**config.mk**
```make
export PLATFORM = asap7
export DESIGN_NAME = mem_arbiter_flat
export DESIGN_NICKNAME = d
export VERILOG_FILES = /design/src/rtl/mem_arbiter_if.sv /design/src/rtl/mem_arbiter.sv /design/src/flat_wrapper.sv
export SDC_FILE = /design/constraint.sdc
export NUM_CORES = 1
export LEC_CHECK = 0
export BUFFER_PORTS_ARGS = -buffer_cell BUFx4_ASAP7_75t_R
export CAP_MARGIN = 20
export CORE_UTILIZATION = 49
export CORNER = TC
export CTS_CLUSTER_DIAMETER = 5
export CTS_CLUSTER_SIZE = 8
export DETAILED_ROUTE_END_ITERATION = 8
export PLACE_DENSITY_LB_ADDON = 0.1
export SYNTH_ARGS = -nofsm -noshare
export SYNTH_HDL_FRONTEND = slang
export SYNTH_SLANG_ARGS = --single-unit
```
**constraint.sdc**
```tcl
# times in ps, capacitances in fF
create_clock -name clk -period 306 [get_ports clk]
set_input_delay 61.2 -clock clk [delete_from_list [all_inputs] [get_ports clk]]
set_output_delay 61.2 -clock clk [all_outputs]
set_load 10 [all_outputs]
```
**src/rtl/mem_arbiter_if.sv**
```systemverilog
// ---------------------------------------------------------------------------
// mem_arbiter_if
// Bundles the two requester ports and the shared memory port of the
// two-to-one memory arbiter.
//   m0_* / m1_* : requester address, write data, byte strobe, read strobe,
//                 returned read data and read/write busy flags.
//   s_*         : shared memory address, write data, byte strobe, read
//                 strobe and read data (valid one cycle after s_rstrb).
// Modports:
//   slave  : the arbiter side (takes requests, drives the shared port).
//   master : the environment side (issues requests, models the memory).
// ---------------------------------------------------------------------------
interface mem_arbiter_if;
  logic [31:0] m0_addr;
  logic [31:0] m0_wdata;
  logic [3:0]  m0_wmask;
  logic        m0_rstrb;
  logic [31:0] m0_rdata;
  logic        m0_rbusy;
  logic        m0_wbusy;

  logic [31:0] m1_addr;
  logic [31:0] m1_wdata;
  logic [3:0]  m1_wmask;
  logic        m1_rstrb;
  logic [31:0] m1_rdata;
  logic        m1_rbusy;
  logic        m1_wbusy;

  logic [31:0] s_addr;
  logic [31:0] s_wdata;
  logic [3:0]  s_wmask;
  logic        s_rstrb;
  logic [31:0] s_rdata;

  modport slave (
    input  m0_addr, m0_wdata, m0_wmask, m0_rstrb,
    output m0_rdata, m0_rbusy, m0_wbusy,
    input  m1_addr, m1_wdata, m1_wmask, m1_rstrb,
    output m1_rdata, m1_rbusy, m1_wbusy,
    output s_addr, s_wdata, s_wmask, s_rstrb,
    input  s_rdata
  );

  modport master (
    output m0_addr, m0_wdata, m0_wmask, m0_rstrb,
    input  m0_rdata, m0_rbusy, m0_wbusy,
    output m1_addr, m1_wdata, m1_wmask, m1_rstrb,
    input  m1_rdata, m1_rbusy, m1_wbusy,
    input  s_addr, s_wdata, s_wmask, s_rstrb,
    output s_rdata
  );
endinterface

```
**src/rtl/mem_arbiter.sv**
```systemverilog
// ---------------------------------------------------------------------------
// mem_arbiter
// Two requesters share a single-ported memory. Each requester owns one
// pending slot; the arbiter issues one slot per idle cycle on the shared
// port and, for reads, waits one cycle for the memory data, which it
// registers into that requester's read-data output.
// Ports:
//   clk  : clock, all state changes on the rising edge.
//   rstn : asynchronous active-low reset.
//   bus  : mem_arbiter_if.slave (requester ports and shared memory port).
// Parameter:
//   FIXED_PRIO : 0 = round-robin on ties, 1 = requester 0 always wins ties.
// ---------------------------------------------------------------------------
module mem_arbiter #(
  parameter bit FIXED_PRIO = 1'b0
) (
  input  logic          clk,
  input  logic          rstn,
  mem_arbiter_if.slave  bus
);

  typedef enum logic [0:0] {
    IDLE      = 1'b0,
    WAIT_DATA = 1'b1
  } state_t;

  // Requester inputs gathered into index-able vectors (index 0 = m0).
  logic [1:0][31:0] w_in_addr;
  logic [1:0][31:0] w_in_wdata;
  logic [1:0][3:0]  w_in_wmask;
  logic [1:0]       w_in_rstrb;
  logic [1:0]       w_in_wr;
  logic [1:0]       w_in_req;

  // Pending slots.
  logic [1:0][31:0] r_slot_addr;
  logic [1:0][31:0] r_slot_wdata;
  logic [1:0][3:0]  r_slot_wmask;
  logic [1:0]       r_slot_rd;
  logic [1:0]       r_slot_vld;

  state_t           r_state;
  logic             r_last_gnt;   // 1 = m1 was granted last
  logic             r_rd_owner;   // requester whose read is in flight
  logic [1:0][31:0] r_rdata;

  logic             w_issue;
  logic             w_gnt;
  logic [1:0]       w_inflight;
  logic [1:0]       w_cap;
  logic [1:0]       w_rbusy;
  logic [1:0]       w_wbusy;

  // Gather interface inputs into vectors.
  always_comb begin
    w_in_addr[0]  = bus.m0_addr;
    w_in_addr[1]  = bus.m1_addr;
    w_in_wdata[0] = bus.m0_wdata;
    w_in_wdata[1] = bus.m1_wdata;
    w_in_wmask[0] = bus.m0_wmask;
    w_in_wmask[1] = bus.m1_wmask;
    w_in_rstrb[0] = bus.m0_rstrb;
    w_in_rstrb[1] = bus.m1_rstrb;
    for (int i = 0; i < 2; i++) begin
      w_in_wr[i]  = |w_in_wmask[i];
      w_in_req[i] = w_in_wr[i] | w_in_rstrb[i];
    end
  end

  // Grant selection: single requester wins outright; ties go by policy.
  always_comb begin
    w_issue = (r_state == IDLE) && (|r_slot_vld);
    if (r_slot_vld == 2'b11) begin
      if (FIXED_PRIO) begin
        w_gnt = 1'b0;
      end else begin
        w_gnt = ~r_last_gnt;
      end
    end else if (r_slot_vld[0]) begin
      w_gnt = 1'b0;
    end else begin
      w_gnt = 1'b1;
    end
  end

  // Busy flags and capture enables. A requester is blocked while its slot
  // holds a request or while its read is waiting for memory data, so each
  // requester has at most one access in the system.
  always_comb begin
    for (int i = 0; i < 2; i++) begin
      w_inflight[i] = (r_state == WAIT_DATA) && (r_rd_owner == i[0]);
      w_cap[i]      = w_in_req[i] && !r_slot_vld[i] && !w_inflight[i];
      w_rbusy[i]    = rstn & (w_in_rstrb[i] | (r_slot_vld[i] & r_slot_rd[i]) | w_inflight[i]);
      w_wbusy[i]    = rstn & (w_in_wr[i] | (r_slot_vld[i] & ~r_slot_rd[i]));
    end
  end

  // Shared-port drive: the winning slot is presented in the issue cycle,
  // everything is held at zero otherwise.
  always_comb begin
    if (w_issue) begin
      bus.s_addr = r_slot_addr[w_gnt];
      if (r_slot_rd[w_gnt]) begin
        bus.s_rstrb = 1'b1;
        bus.s_wmask = 4'h0;
        bus.s_wdata = 32'h0;
      end else begin
        bus.s_rstrb = 1'b0;
        bus.s_wmask = r_slot_wmask[w_gnt];
        bus.s_wdata = r_slot_wdata[w_gnt];
      end
    end else begin
      bus.s_addr  = 32'h0;
      bus.s_rstrb = 1'b0;
      bus.s_wmask = 4'h0;
      bus.s_wdata = 32'h0;
    end
  end

  // Requester-facing outputs.
  always_comb begin
    bus.m0_rdata = r_rdata[0];
    bus.m1_rdata = r_rdata[1];
    bus.m0_rbusy = w_rbusy[0];
    bus.m1_rbusy = w_rbusy[1];
    bus.m0_wbusy = w_wbusy[0];
    bus.m1_wbusy = w_wbusy[1];
  end

  // Slot capture/clear, arbitration state and read-data return.
  always_ff @(posedge clk or negedge rstn) begin
    if (!rstn) begin
      r_slot_addr  <= '0;
      r_slot_wdata <= '0;
      r_slot_wmask <= '0;
      r_slot_rd    <= 2'b00;
      r_slot_vld   <= 2'b00;
      r_state      <= IDLE;
      r_last_gnt   <= 1'b1;
      r_rd_owner   <= 1'b0;
      r_rdata      <= '0;
    end else begin
      for (int i = 0; i < 2; i++) begin
        if (w_issue && (w_gnt == i[0])) begin
          r_slot_vld[i] <= 1'b0;
        end else if (w_cap[i]) begin
          // A write strobe takes precedence over a same-cycle read strobe.
          r_slot_vld[i]   <= 1'b1;
          r_slot_addr[i]  <= w_in_addr[i];
          r_slot_wdata[i] <= w_in_wdata[i];
          r_slot_wmask[i] <= w_in_wmask[i];
          r_slot_rd[i]    <= ~w_in_wr[i];
        end else begin
          r_slot_vld[i] <= r_slot_vld[i];
        end
      end

      case (r_state)
        IDLE: begin
          if (w_issue) begin
            r_last_gnt <= w_gnt;
            if (r_slot_rd[w_gnt]) begin
              r_rd_owner <= w_gnt;
              r_state    <= WAIT_DATA;
            end else begin
              r_state <= IDLE;
            end
          end else begin
            r_state <= IDLE;
          end
        end
        WAIT_DATA: begin
          r_rdata[r_rd_owner] <= bus.s_rdata;
          r_state             <= IDLE;
        end
        default: begin
          r_state <= IDLE;
        end
      endcase
    end
  end

endmodule

```
**src/flat_wrapper.sv**
```systemverilog
// flat-port wrapper written by rule: the top's interface ports become plain ports
module mem_arbiter_flat 
#(
  parameter bit FIXED_PRIO = 1'b0
)
  (clk, rstn, bus_m0_addr, bus_m0_wdata, bus_m0_wmask, bus_m0_rstrb, bus_m0_rdata, bus_m0_rbusy, bus_m0_wbusy, bus_m1_addr, bus_m1_wdata, bus_m1_wmask, bus_m1_rstrb, bus_m1_rdata, bus_m1_rbusy, bus_m1_wbusy, bus_s_addr, bus_s_wdata, bus_s_wmask, bus_s_rstrb, bus_s_rdata);
  mem_arbiter_if bus_i ();
  input  logic clk;
  input  logic rstn;
  input wire logic [$bits(bus_i.m0_addr)-1:0] bus_m0_addr;
  input wire logic [$bits(bus_i.m0_wdata)-1:0] bus_m0_wdata;
  input wire logic [$bits(bus_i.m0_wmask)-1:0] bus_m0_wmask;
  input wire logic [$bits(bus_i.m0_rstrb)-1:0] bus_m0_rstrb;
  output wire logic [$bits(bus_i.m0_rdata)-1:0] bus_m0_rdata;
  output wire logic [$bits(bus_i.m0_rbusy)-1:0] bus_m0_rbusy;
  output wire logic [$bits(bus_i.m0_wbusy)-1:0] bus_m0_wbusy;
  input wire logic [$bits(bus_i.m1_addr)-1:0] bus_m1_addr;
  input wire logic [$bits(bus_i.m1_wdata)-1:0] bus_m1_wdata;
  input wire logic [$bits(bus_i.m1_wmask)-1:0] bus_m1_wmask;
  input wire logic [$bits(bus_i.m1_rstrb)-1:0] bus_m1_rstrb;
  output wire logic [$bits(bus_i.m1_rdata)-1:0] bus_m1_rdata;
  output wire logic [$bits(bus_i.m1_rbusy)-1:0] bus_m1_rbusy;
  output wire logic [$bits(bus_i.m1_wbusy)-1:0] bus_m1_wbusy;
  output wire logic [$bits(bus_i.s_addr)-1:0] bus_s_addr;
  output wire logic [$bits(bus_i.s_wdata)-1:0] bus_s_wdata;
  output wire logic [$bits(bus_i.s_wmask)-1:0] bus_s_wmask;
  output wire logic [$bits(bus_i.s_rstrb)-1:0] bus_s_rstrb;
  input wire logic [$bits(bus_i.s_rdata)-1:0] bus_s_rdata;
  assign bus_i.m0_addr = bus_m0_addr;
  assign bus_i.m0_wdata = bus_m0_wdata;
  assign bus_i.m0_wmask = bus_m0_wmask;
  assign bus_i.m0_rstrb = bus_m0_rstrb;
  assign bus_m0_rdata = bus_i.m0_rdata;
  assign bus_m0_rbusy = bus_i.m0_rbusy;
  assign bus_m0_wbusy = bus_i.m0_wbusy;
  assign bus_i.m1_addr = bus_m1_addr;
  assign bus_i.m1_wdata = bus_m1_wdata;
  assign bus_i.m1_wmask = bus_m1_wmask;
  assign bus_i.m1_rstrb = bus_m1_rstrb;
  assign bus_m1_rdata = bus_i.m1_rdata;
  assign bus_m1_rbusy = bus_i.m1_rbusy;
  assign bus_m1_wbusy = bus_i.m1_wbusy;
  assign bus_s_addr = bus_i.s_addr;
  assign bus_s_wdata = bus_i.s_wdata;
  assign bus_s_wmask = bus_i.s_wmask;
  assign bus_s_rstrb = bus_i.s_rstrb;
  assign bus_i.s_rdata = bus_s_rdata;
  mem_arbiter #(.FIXED_PRIO(FIXED_PRIO)) u_core (.clk(clk), .rstn(rstn), .bus(bus_i));
endmodule
```
# Yosys cells after proc, flatten, opt, wreduce, memory -nomap -nowiden
# Cells that the tools add are included.
# totals
word_cells,93
input_bits,172
out_inout_bits,137
ff_bits,207
# op_classes
reduce_logical,23
n_lt_le_gt_ge,3
mux,25
n_bitwise,26
n_eq_ne,1
# op_table
operator,n
$mux 32,8
$bwmux 64,1
$demux 32 s1,1
$mux 4,4
$logic_and 1x1->1,10
$mux 1,10
$not 1->1,10
$and 1x1->1,8
$or 1x1->1,8
$reduce_or 4->1,2
$reduce_and 2->1,3
$logic_not 1->1,4
$lt 1x2->1 const B,2
$reduce_bool 2->1,2
$reduce_and 3->1,1
$eq 2x2->1 const B,1
$pmux 1 s2,1
$reduce_or 2->1,1
$ge 1x1->1 const B,1

# Longest topological paths before layout
# Gate-level depths: netlist of run 1.
# depth
ltp_word,7
ltp_mapped,7
depth_no_buf,4

# Worst setup path before layout of run 1
# OpenSTA, ideal clock, no wires.
# synth_path
path_type,register to output
startpoint,reg u_core.r_slot_vld[0]
endpoint,out bus_s_wdata[12]
path_stages_with_launch,7
slack_ps,-27.6
t_arrival_ps,272.4
required_time_ps,244.8
n_path_buf,2
path_cell_list,DFFASRHQNx1 INVx1 OA21x2 BUFx2 BUFx2 NAND2x1 OA211x2
# synth_between
elab_chain_cells,6
word_cells_on_any_way,11
cone_classes,1 x eq/ne; 8 x mux; 2 x reduce/logical
# synth_lines
element,line,text
"start, declared",mem_arbiter.sv:40,logic [1:0] r_slot_vld;
"start signal, assigned by index",mem_arbiter.sv:154,r_slot_vld[i] <= r_slot_vld[i];
$eq 2x2->1 / $mux 1 (equally long branches),"mem_arbiter.sv:73, mem_arbiter.sv:79",
$mux 1,mem_arbiter.sv:73,if (r_slot_vld == 2'b11) begin
$mux 32 (not written as such) / $mux 1 (equally long branches) (2 in a row),"mem_arbiter.sv:110, mem_arbiter.sv:103",
$mux 32,mem_arbiter.sv:103,if (r_slot_rd[w_gnt]) begin
$mux 32 *,mem_arbiter.sv:101,if (w_issue) begin
"end, declared",flat_wrapper.sv:25,output wire logic [$bits(bus_i.s_wdata)-1:0] bus_s_wdata;
# Mark *: on every way between the ends. The rest lies on a longest branch, timed or not. The select of a mux whose other input is x is not followed.

# Worst setup path in the final report of run 1
# layout_path
startpoint,reg u_core.r_slot_vld[1]
endpoint,out bus_s_wdata[20]
# layout_between
elab_chain_cells,6
word_cells_on_any_way,10
cone_classes,1 x eq/ne; 7 x mux; 2 x reduce/logical
# layout_lines
element,line
$eq 2x2->1,mem_arbiter.sv:73
$mux 1,mem_arbiter.sv:73
$mux 32 (not written as such) / $mux 1 (equally long branches) (2 in a row),"mem_arbiter.sv:110, mem_arbiter.sv:103"
$mux 32,mem_arbiter.sv:103
$mux 32 *,mem_arbiter.sv:101
# Marked as above.

==> reports/results.ini, run 1 <==
[clock_tree]
clk_transition_reported_paths_ps=13
clkSinkCount=207
worstSkewPairLatency_ps=90
cts_tree=built
cts.path.max_buffers=3
clock_tree.root_cell=BUFx4
cts_made_buffers=36
h-tree-depth=2

[sta]
worst_tran_pin_value_ps=215
fmax_mhz=2490
finalCriticalPeriod_ps=401
number_of_setup_violations_in_the_final_report=73
setup_slack_ps=-95.3
final_hold_fails=0
report.final.slew_viol_count=0
whs_ps=5.40
fin_setup_tns_ps=-6353
relative_slew_slack_pct=32.9
grt_setup_unrepaired=yes
fin_crit_sh_pct=131
worst_clock_skew_ps=6.15

[routing]
num_vias=11700
drt_first_iter_violations=325
postRouteWirelength_mm=3.65
routed_via_density=6.45
dr.pass1.iters=4
drc=0
detail-route-antenna-nets=0
post_drt_wl_per_cell_um=2.02

[global_routing]
first_global_vias=11000
globalRoutem3Util_pct=23.0
wire_length_of_the_first_global_routing_pass_mm=5.67
grt.busiest_layer=M2
globalRoutem4Util_pct=4.74
grt_start_max_net_pins=90
global_route.overflow_total=0
grt_util_m2_pct=27.0
grt_use_total_pct=11.9

[yosys]
fraction_of_registers_with_async_set_or_reset_after_synthesis_pct=100
synth_comb_area_leader=compound AO/OA/AOI/OAI gates
synth_sequential_area_ratio_pct=54.3
yosysWarningCount=1
yosys-top-cells-count=207 x DFFASRHQNx1, 181 x AO21x1, 137 x INVx1, 132 x NOR2x1, 74 x NAND2x1
yosysTopAreaCell=DFFASRHQNx1
synth_cell_type_count=23
post_synthesis_register_bit_count=207
yosys.area_share.adder_pct=0
ys.flop_type=DFFASRHQNx1
post_synth_main_area_contributors=DFFASRHQNx1 54%, AO21x1 11%, NOR2x1 8.0%
synth_compound_gate_area_share_pct=19.8
synth_simple_gate_area_share_pct=16.9
synth_xor_area_share_pct=0
post_synth_instance_area_um2=145
synthesis.area_per_instance_um2=0.146
syn-instance-count=988
synth_top_cell_area_share_pct=54.3
post-synth-top-count-cell=DFFASRHQNx1

[critical_path]
worst_setup_path_start_kind=flip-flop
reg2reg_setup_slack_ps=10
cp_slowest_cell=DFFASRHQNx1
path_common_cell=BUFx6f
cp.arrival_ps=340
cp_slowest_stage_delay_ps=72
critical_path.max_fanout=7
rr_worst_depth=7
critical_path_required_ps=245
critical_path.reg2reg.startpoint=u_core.r_state
timing.critical_path.cells=OA21x2 > BUFx12f > BUFx24 > BUFx6f > OA211x2 > BUFx6f
end_kind=output pin
crit-reg2reg-capture=u_core.r_slot_wdata[54]
path_class=reg -> out

[placed_design]
detailedPlacementHpwl_mm=2.40
placement.cell_area_um2=186
buffer_ports.inserted=308
place_ws_ps=-8.52
gpl.final_weighted_congestion=0.552

[floorplan]
placementRows=63
boundaryPins=309
floorplan.die.height_um=19.2
placeableCoreArea_um2=291
dieWidth_um=19.2
floorplan.die_area_um2=368
starting_density_pct=49.6

[outcome]
run_status=complete, but fails checks
failed_checks=setup timing

[hold_path]
hold-path-endpoint=u_core.r_slot_rd[1]
worstHoldPathCells=3
worst_hold_startpoint=bus_m1_rstrb
hold_class=in -> reg

[layout]
antenna_cells_inserted=0
design_area_um2=212
final_nets=1840
drive_above_1_share_pct=41.9
areaGrowthSynthToFinish_pct=46.9

[power]
p_leak_uw=0.163
peakVddDrop_uv=16600
power_per_cell_area_nw_per_um2=32100

[flow_run]
max_cap_viol_count=0

==> through the flow <==
stage	total power, uW	util (%)	cells
final	6820	72.9	1810
after global routing	7010	72.9	1810
after CTS	6780	72.4	1796
after detailed placement	5520	63.9	1593
after global placement	5500	63.9	1593
after floorplan	4670	-	1194
==> cells by family (layout without fill, tap and decap cells) <==
group	count (synthesis)	after routing
AND/OR/NAND/NOR	279	279
AO/OA/AOI/OAI	294	294
other	1	207
buffers and inverters	207	697
flip-flops	207	207
==> how the worst max path moves through the flow <==
stage,from,to,slack (ps),cells after the start
2_1_floorplan,u_core.r_slot_vld[0],bus_s_wdata[14],-4,5
3_3_place_gp,u_core.r_last_gnt,bus_s_wdata[16],-10,6
3_5_place_dp,u_core.r_last_gnt,bus_s_addr[0],-9,6
4_1_cts,u_core.r_slot_vld[0],bus_s_wdata[0],-95,6
5_1_grt,u_core.r_last_gnt,bus_s_wdata[16],-108,7
6_report,u_core.r_slot_vld[1],bus_s_wdata[20],-95,6
==> cell type report <==
class	instances	area, um2
clock buffers	51	8.00
clock inverters	3	0.292
fillers	1476	78.8
inverters	137	6.07
multi-input cells	573	53.3
flip-flops and latches	207	78.5
well taps	126	3.67
tie cells	207	9.05
repair buffers	506	53.6
==> critical path: cells and delay by family (launching register included) <==
family / cells / cell delay (ps)
DFF: 1 / 72
AOI/OAI and AO/OA: 2 / 72
buffers and inverters: 4 / 97
==> cell usage in the layout (no fill, tap or decap) <==
cell | Yosys | final
AND2x2 | 36 | 36
BUFx16f | 0 | 4
NOR2x1 | 132 | 132
OA211x2 | 71 | 71
AOI22x1 | 2 | 2
AOI211x1 | 1 | 1
OR5x1 | 2 | 2
OR2x2 | 1 | 1
OR4x1 | 2 | 2
INVx1 | 137 | 134
AND3x1 | 32 | 32
INVx5 | 0 | 2
BUFx10 | 0 | 4
BUFx5 | 0 | 1
AO21x2 | 20 | 21
TIEHIx1 | 1 | 207
BUFx3 | 14 | 26
AO32x1 | 4 | 4
INVx2 | 0 | 2
BUFx12f | 3 | 5
OAI21x1 | 3 | 3
BUFx2 | 38 | 144
NAND2x2 | 0 | 2
BUFx6f | 12 | 91
NAND2x1 | 74 | 72
BUFx4f | 3 | 2
BUFx24 | 0 | 1
BUFx4 | 0 | 240
OA21x2 | 12 | 12
INVx4 | 0 | 2
DFFASRHQNx1 | 207 | 207
BUFx8 | 0 | 39
AO21x1 | 181 | 180
==> where the power goes <==
part	total [uW]	switching [uW]	internal [uW]
clock	798	302	497
sequential	1610	251	1360
combinational	4410	2540	1870
==> layer usage <==
metal | wire length, um | vias to the layer above | part of all wire [%]
M1 | - | 4341 | -
M2 | 1240 | 6224 | 34
M3 | 1690 | 916 | 46
M4 | 504 | 194 | 14
M5 | 212 | 2 | 5.8
M6 | 0 | 0 | 0
M7 | 0 | - | 0
==> flip-flops by register name, indices dropped and copies added, names as in the netlist <==
signal,cells
u_core.bus.m0_rdata,32
u_core.bus.m1_rdata,32
u_core.r_last_gnt,1
u_core.r_rd_owner,1
u_core.r_slot_addr,64
u_core.r_slot_rd,2
u_core.r_slot_vld,2
u_core.r_slot_wdata,64
u_core.r_slot_wmask,8
u_core.r_state,1
==> repair_timing <==
item                                    in CTS  in global routing
resized for setup                          171                  9
hold buffers                               134                  4
endpoints found under the setup margin      73                 85
endpoints found under the hold margin      146                  4
gates cloned                                 9                  3
pin swaps                                    2                  4
setup buffers                                6                  8
No activity file was read; power rests on OpenSTA's default activity.
==> run 2: changes to the inputs <==
--- a/config.mk
+++ b/config.mk
@@ -7,11 +7,13 @@
 export LEC_CHECK = 0
 export BUFFER_PORTS_ARGS = -buffer_cell BUFx4_ASAP7_75t_R
 export CAP_MARGIN = 20
+export CORE_ASPECT_RATIO = 0.9
 export CORE_UTILIZATION = 49
 export CORNER = TC
 export CTS_CLUSTER_DIAMETER = 5
 export CTS_CLUSTER_SIZE = 8
 export DETAILED_ROUTE_END_ITERATION = 8
+export MAX_ROUTING_LAYER = M5
 export PLACE_DENSITY_LB_ADDON = 0.1
 export SYNTH_ARGS = -nofsm -noshare
 export SYNTH_HDL_FRONTEND = slang
==> run 2 against run 1 <==
The run still ends with setup timing unresolved. Sequential power is essentially flat. Worst hold slack improved by 1.5 ps. Sequential cell count stayed put.
==> reports/results.ini, run 2 (synthesis gave the netlist of run 1 again) <==
[layout]
drive_above_1_share_pct=42.5  ; +0.61 points
design_area_um2=214  ; +0.89%
final_nets=1853  ; +0.71%
finish.cell_count_without_fillers=1820  ; +0.55%
commonest_non_fill_non_tap_cell_in_the_layout=BUFx4
final_util_pct=73.3  ; +0.39 points
largest_registers=u_core.r_slot_addr: 64 flops, u_core.r_slot_wdata: 64 flops
antenna_cells_inserted=0  ; unchanged
areaGrowthSynthToFinish_pct=48.2
final_cell_mix=241 x BUFx4, 207 x DFFASRHQNx1, 207 x TIEHIx1

[floorplan]
placeableCoreArea_um2=292  ; +0.35%
boundaryPins=309  ; unchanged
placementRows=60  ; -4.8%
starting_density_pct=49.5  ; -0.17 points
dieWidth_um=20.1  ; +4.8%
floorplan.die.height_um=18.3  ; -4.6%
floorplan.die_area_um2=368  ; about the same

[placed_design]
placement.cell_area_um2=187  ; +0.34%
buffer_ports.inserted=308  ; unchanged
place_ws_ps=-13.3  ; -4.80 ps
gpl.final_weighted_congestion=0.615  ; +11%
place.detailed.instances=1597  ; +0.25%
detailedPlacementHpwl_mm=2.47  ; +3.2%

[sta]
setup_slack_ps=-105  ; -9.99 ps
report.final.slew_viol_count=0  ; unchanged
worst_tran_pin_value_ps=275  ; +60.6 ps
fin_crit_sh_pct=134  ; +3.3 points
relative_slew_slack_pct=14.0  ; -19 points
final_hold_fails=0  ; unchanged
grt_setup_unrepaired=yes
fmax_mhz=2430  ; -2.4%
worst_clock_skew_ps=5.49  ; -0.664 ps
fin_setup_tns_ps=-6543  ; -190 ps
number_of_setup_violations_in_the_final_report=73  ; unchanged
finalCriticalPeriod_ps=411  ; +9.99 ps

[clock_tree]
h-tree-depth=2  ; unchanged
worstSkewPairLatency_ps=92  ; +2 ps
clkSinkCount=207  ; unchanged
cts_made_buffers=36  ; unchanged
cts.path.max_buffers=3  ; unchanged
clk_transition_reported_paths_ps=14  ; about the same
clock_tree.root_cell=BUFx4
cts_tree=built

[outcome]
run_status=complete, but fails checks
failed_checks=setup timing

[hold_path]
hold_class=in -> reg
worst_hold_startpoint=bus_m1_rstrb
worstHoldPathCells=3  ; unchanged
hold-path-endpoint=u_core.r_slot_rd[1]

[routing]
post_drt_wl_per_cell_um=2.04  ; +1.3%
detail-route-antenna-nets=0  ; unchanged
postRouteWirelength_mm=3.72  ; +1.9%
drt_first_iter_violations=270  ; -17%
dr.pass1.iters=4  ; unchanged
num_vias=11900  ; +1.6%
drc=0  ; unchanged
routed_via_density=6.52  ; +0.99%

[critical_path]
rr_worst_depth=6  ; -1
path_class=reg -> out
critical_path.max_fanout=19  ; +12
crit-reg2reg-capture=u_core.r_slot_addr[46]
worst_setup_path_start_kind=flip-flop
cp.arrival_ps=350  ; +10 ps
critical_path.reg2reg.startpoint=u_core.r_rd_owner
end_kind=output pin
critical_path_required_ps=245  ; about the same
reg2reg_setup_slack_ps=9  ; about the same

[power]
internal_power_uw=3810  ; +2.2%
power_per_cell_area_nw_per_um2=32400  ; +0.79%
p_seq_share_pct=23.3  ; -0.3 points
p_leak_uw=0.166  ; +1.7%
p_sw_uw=3130  ; +1.0%
share_clk_of_total_power_pct=12.4  ; +0.7 points
switching_share_pct=45.1  ; -0.28 points
comb_power_share_pct=64.3  ; -0.4 points
peakVddDrop_uv=13000  ; -21%

[flow_run]
max_cap_viol_count=0  ; unchanged

[global_routing]
global_route.overflow_total=0  ; unchanged
grt_use_total_pct=15.7  ; +3.8 points
first_global_vias=11100  ; +0.48%
wire_length_of_the_first_global_routing_pass_mm=5.74  ; +1.1%
grt_start_max_net_pins=79  ; -12%

run 2: timing repair:
action / in CTS / in global routing
hold endpoints to repair: 149 / 1
setup buffers: 13 / 3
pin swaps: 6 / 22
gates resized for setup: 175 / 13
hold buffers: 138 / 1
cloned: 10 / 4
setup endpoints to repair: 73 / 73
run 2: critical path: stages (launching register included):
cell and delay (ps):
DFFASRHQNx1 68, INVx2 17, OA21x2 32, BUFx6f 27, BUFx12f 23, NAND2x1 13
OA211x2 40, BUFx6f 24
run 2: worst max path at each step:
stage	from	end	slack, ps	depth (start not counted)
2_1_floorplan	u_core.r_slot_vld[0]	bus_s_wdata[14]	-4	5
3_3_place_gp	u_core.r_slot_vld[0]	bus_s_wdata[19]	-12	6
3_5_place_dp	u_core.r_slot_vld[0]	bus_s_wdata[19]	-13	6
6_report	u_core.r_slot_vld[0]	bus_s_wdata[16]	-105	7
4_1_cts	u_core.r_slot_vld[0]	bus_s_wdata[17]	-102	6
5_1_grt	u_core.r_slot_vld[0]	bus_s_wdata[10]	-115	6
run 2: area by class of cell:
cell class,count,area [um2]
timing repair buffer,519,54.9
clock buffer,53,8.69
fill,1485,77.9
sequential,207,78.5
tap,120,3.50
tie,207,9.05
inverter,137,6.05
multi-input combinational,573,53.3
clock inverter,4,0.306
run 2: stage by stage:
stage          hold WS, ps  power, uW
3_3_place_gp          65.3       5530
4_1_cts               1.00       6900
5_1_grt               1.71       7120
3_5_place_dp          65.3       5550
2_1_floorplan         34.5       4670
6_report              6.89       6940
run 2: metal layers:
layer  GRT usage (%)  vias up  routed length [um]
M3              22.2      887                1670
M1                 -     4370                   -
M2              29.1     6391                1410
M6                 -        0                   0
M4              4.03      210                 446
M5              4.34        0                 197
M7                 -        -                   0
run 2: power groups by stage:
stage	Sequential [uW]	Clock, uW	Combinational, uW
after global routing	1640	893	4590
after detailed placement	1620	0	3920
after CTS	1610	861	4430
final	1620	857	4460
after global placement	1620	0	3900
after floorplan	1590	0	3080
==> run 3: changes to the inputs <==
--- a/config.mk
+++ b/config.mk
@@ -13,8 +13,10 @@
 export CTS_CLUSTER_DIAMETER = 5
 export CTS_CLUSTER_SIZE = 8
 export DETAILED_ROUTE_END_ITERATION = 8
+export GPL_TIMING_DRIVEN = 0
 export MAX_ROUTING_LAYER = M5
 export PLACE_DENSITY_LB_ADDON = 0.1
 export SYNTH_ARGS = -nofsm -noshare
 export SYNTH_HDL_FRONTEND = slang
 export SYNTH_SLANG_ARGS = --single-unit
+export TNS_END_PERCENT = 1
==> run 3 against run 2 <==
The run still ends with setup timing unresolved. Setup slack worse by 3.1 ps. First-iteration DRC count down 0.37%. Design area is essentially flat. Via count is essentially flat. Die area unchanged. Global-route usage rose by 0.32 points. Sequential share of layout area hardly changed. Worst hold slack got worse by 1.1 ps. Non-clock buffer count rose by 14. Clock skew rose by 1.2 ps. Critical path depth shrank 1.
==> reports/results.ini, run 3 (synthesis gave the netlist of run 1 again) <==
[outcome]
run_status=complete, but fails checks
failed_checks=setup timing

[clock_tree]
cts_made_buffers=36  ; unchanged
cts.path.max_buffers=3  ; unchanged
clock_tree.root_cell=BUFx4
clkSinkCount=207  ; unchanged
cts_tree=built
h-tree-depth=2  ; unchanged
worstSkewPairLatency_ps=93  ; about the same
clk_transition_reported_paths_ps=13  ; about the same

[routing]
drt_first_iter_violations=269  ; -0.37%
m3WireLength_mm=1.72  ; +3.1%
drt-m2-wl_mm=1.36  ; -3.6%
drc=0  ; unchanged
num_vias=11800  ; -0.093%
post_drt_wl_per_cell_um=2.04  ; -0.31%
routed_via_density=6.47  ; -0.75%
postRouteWirelength_mm=3.73  ; +0.35%
route.m4.wl_um=469  ; +5.2%
dr.pass1.iters=3  ; -1
detail-route-antenna-nets=0  ; unchanged

[sta]
grt_setup_unrepaired=yes
worst_tran_pin_value_ps=250  ; -25.2 ps
report.final.slew_viol_count=0  ; unchanged
setup_slack_ps=-108  ; -3.14 ps
fmax_mhz=2410  ; -0.76%
number_of_setup_violations_in_the_final_report=73  ; unchanged
relative_slew_slack_pct=21.8  ; +7.9 points
fin_crit_sh_pct=135  ; +1.0 points
worst_clock_skew_ps=6.72  ; +1.23 ps
final_hold_fails=0  ; unchanged
finalCriticalPeriod_ps=414  ; +3.14 ps
fin_setup_tns_ps=-6942  ; -399 ps

[floorplan]
starting_density_pct=49.5  ; unchanged
dieWidth_um=20.1  ; unchanged
boundaryPins=309  ; unchanged
floorplan.die.height_um=18.3  ; unchanged
floorplan.die_area_um2=368  ; unchanged
placeableCoreArea_um2=292  ; unchanged
placementRows=60  ; unchanged

[layout]
areaGrowthSynthToFinish_pct=48.2  ; about the same
final_cell_mix=241 x BUFx4, 207 x DFFASRHQNx1, 207 x TIEHIx1
commonest_non_fill_non_tap_cell_in_the_layout=BUFx4
final_util_pct=73.3  ; about the same
antenna_cells_inserted=0  ; unchanged
final_nets=1868  ; +0.81%
drive_above_1_share_pct=42.8  ; +0.23 points
largest_registers=u_core.r_slot_addr: 64 flops, u_core.r_slot_wdata: 64 flops

[critical_path]
end_kind=output pin
worst_setup_path_start_kind=flip-flop
rr_worst_depth=8  ; +2
cp.arrival_ps=353  ; +3 ps
path_class=reg -> out
critical_path.max_fanout=5  ; -14
critical_path_required_ps=245  ; about the same

[placed_design]
gpl.final_weighted_congestion=0.626  ; +1.8%
detailedPlacementHpwl_mm=2.66  ; +7.5%
buffer_ports.inserted=308  ; unchanged

[global_routing]
first_global_vias=11200  ; +1.1%
wire_length_of_the_first_global_routing_pass_mm=5.82  ; +1.5%
globalRoutem4Util_pct=3.75  ; -0.27 points
grt_use_total_pct=16.0  ; +0.32 points
grt.busiest_layer=M2
grt_util_m2_pct=29.4  ; +0.25 points
globalRoutem3Util_pct=23.5  ; +1.3 points
global_route.overflow_total=0  ; unchanged
grt_start_max_net_pins=84  ; +6.3%

[flow_run]
max_cap_viol_count=0  ; unchanged

[hold_path]
hold_class=in -> async

[power]
p_leak_uw=0.165  ; -0.31%
peakVddDrop_uv=11200  ; -14%
power_per_cell_area_nw_per_um2=32000  ; -1.2%

[run 3: power by group]
group	leakage, uW	internal [uW]	switching, uW
combinational	0.118	1840	2570
sequential	0.0354	1360	246
clock	0.0119	531	312
[run 3: stage by stage]
stage	power, uW	hold slack (ps)	std cells	instance area, um2	setup slack (ps)
finish	6850	5.82	1832	214	-108
global route	7050	1.56	1832	214	-123
CTS	6770	2.33	1830	213	-111
detailed placement	5640	69.3	1624	190	-46.9
global placement	5620	68.9	1622	189	-147
floorplan	4670	34.5	1194	154	-4.16
[run 3: worst paths after layout]
check | end | startpoint | slack, ps
hold / removal | u_core.r_slot_addr[7] | rstn | 6
setup / recovery | bus_s_wdata[3] | u_core.r_slot_vld[0] | -108
min in group clk | u_core.bus.m0_rdata[29] | bus_s_rdata[29] | 8
setup reg to reg | u_core.r_slot_addr[57] | u_core.r_slot_vld[1] | 21
hold reg to reg | u_core.r_slot_wmask[5] | u_core.r_slot_wmask[5] | 69
max in group asynchronous | u_core.bus.m1_rdata[24] | rstn | 195
[run 3: layer usage]
| metal | share of wire (%) | up-vias |
|---|---|---|
| M1 | - | 4399 |
| M2 | 36 | 6333 |
| M3 | 46 | 905 |
| M4 | 13 | 210 |
| M5 | 5.0 | 0 |
| M6 | 0 | 0 |
| M7 | 0 | - |
[run 3: repair_timing]
action / in CTS / in global routing
cloned: 4 / 0
endpoints found under the setup margin: 73 / 73
resized for setup: 125 / 53
hold buffers: 140 / 1
setup buffers: 8 / 1
pin swaps: 18 / 2
hold endpoints to repair: 195 / 1
[run 3: area by class of cell]
cell class | count | area, um2
flip-flops and latches | 207 | 78.5
multi-input cells | 574 | 53.3
plain buffers | 70 | 8.08
repair buffers | 463 | 46.9
tie cells | 207 | 9.05
clock inverters | 6 | 0.481
well taps | 120 | 3.50
fillers | 1458 | 78.0
clock buffers | 48 | 8.27
inverters | 137 | 6.11
[run 3: critical path, stage by stage (launching register included)]
cell and delay, ps:
DFFASRHQNx1 66, BUFx3 28, OA211x2 33, OA21x2 39, BUFx6f 27, OA211x2 38, BUFx6f 25
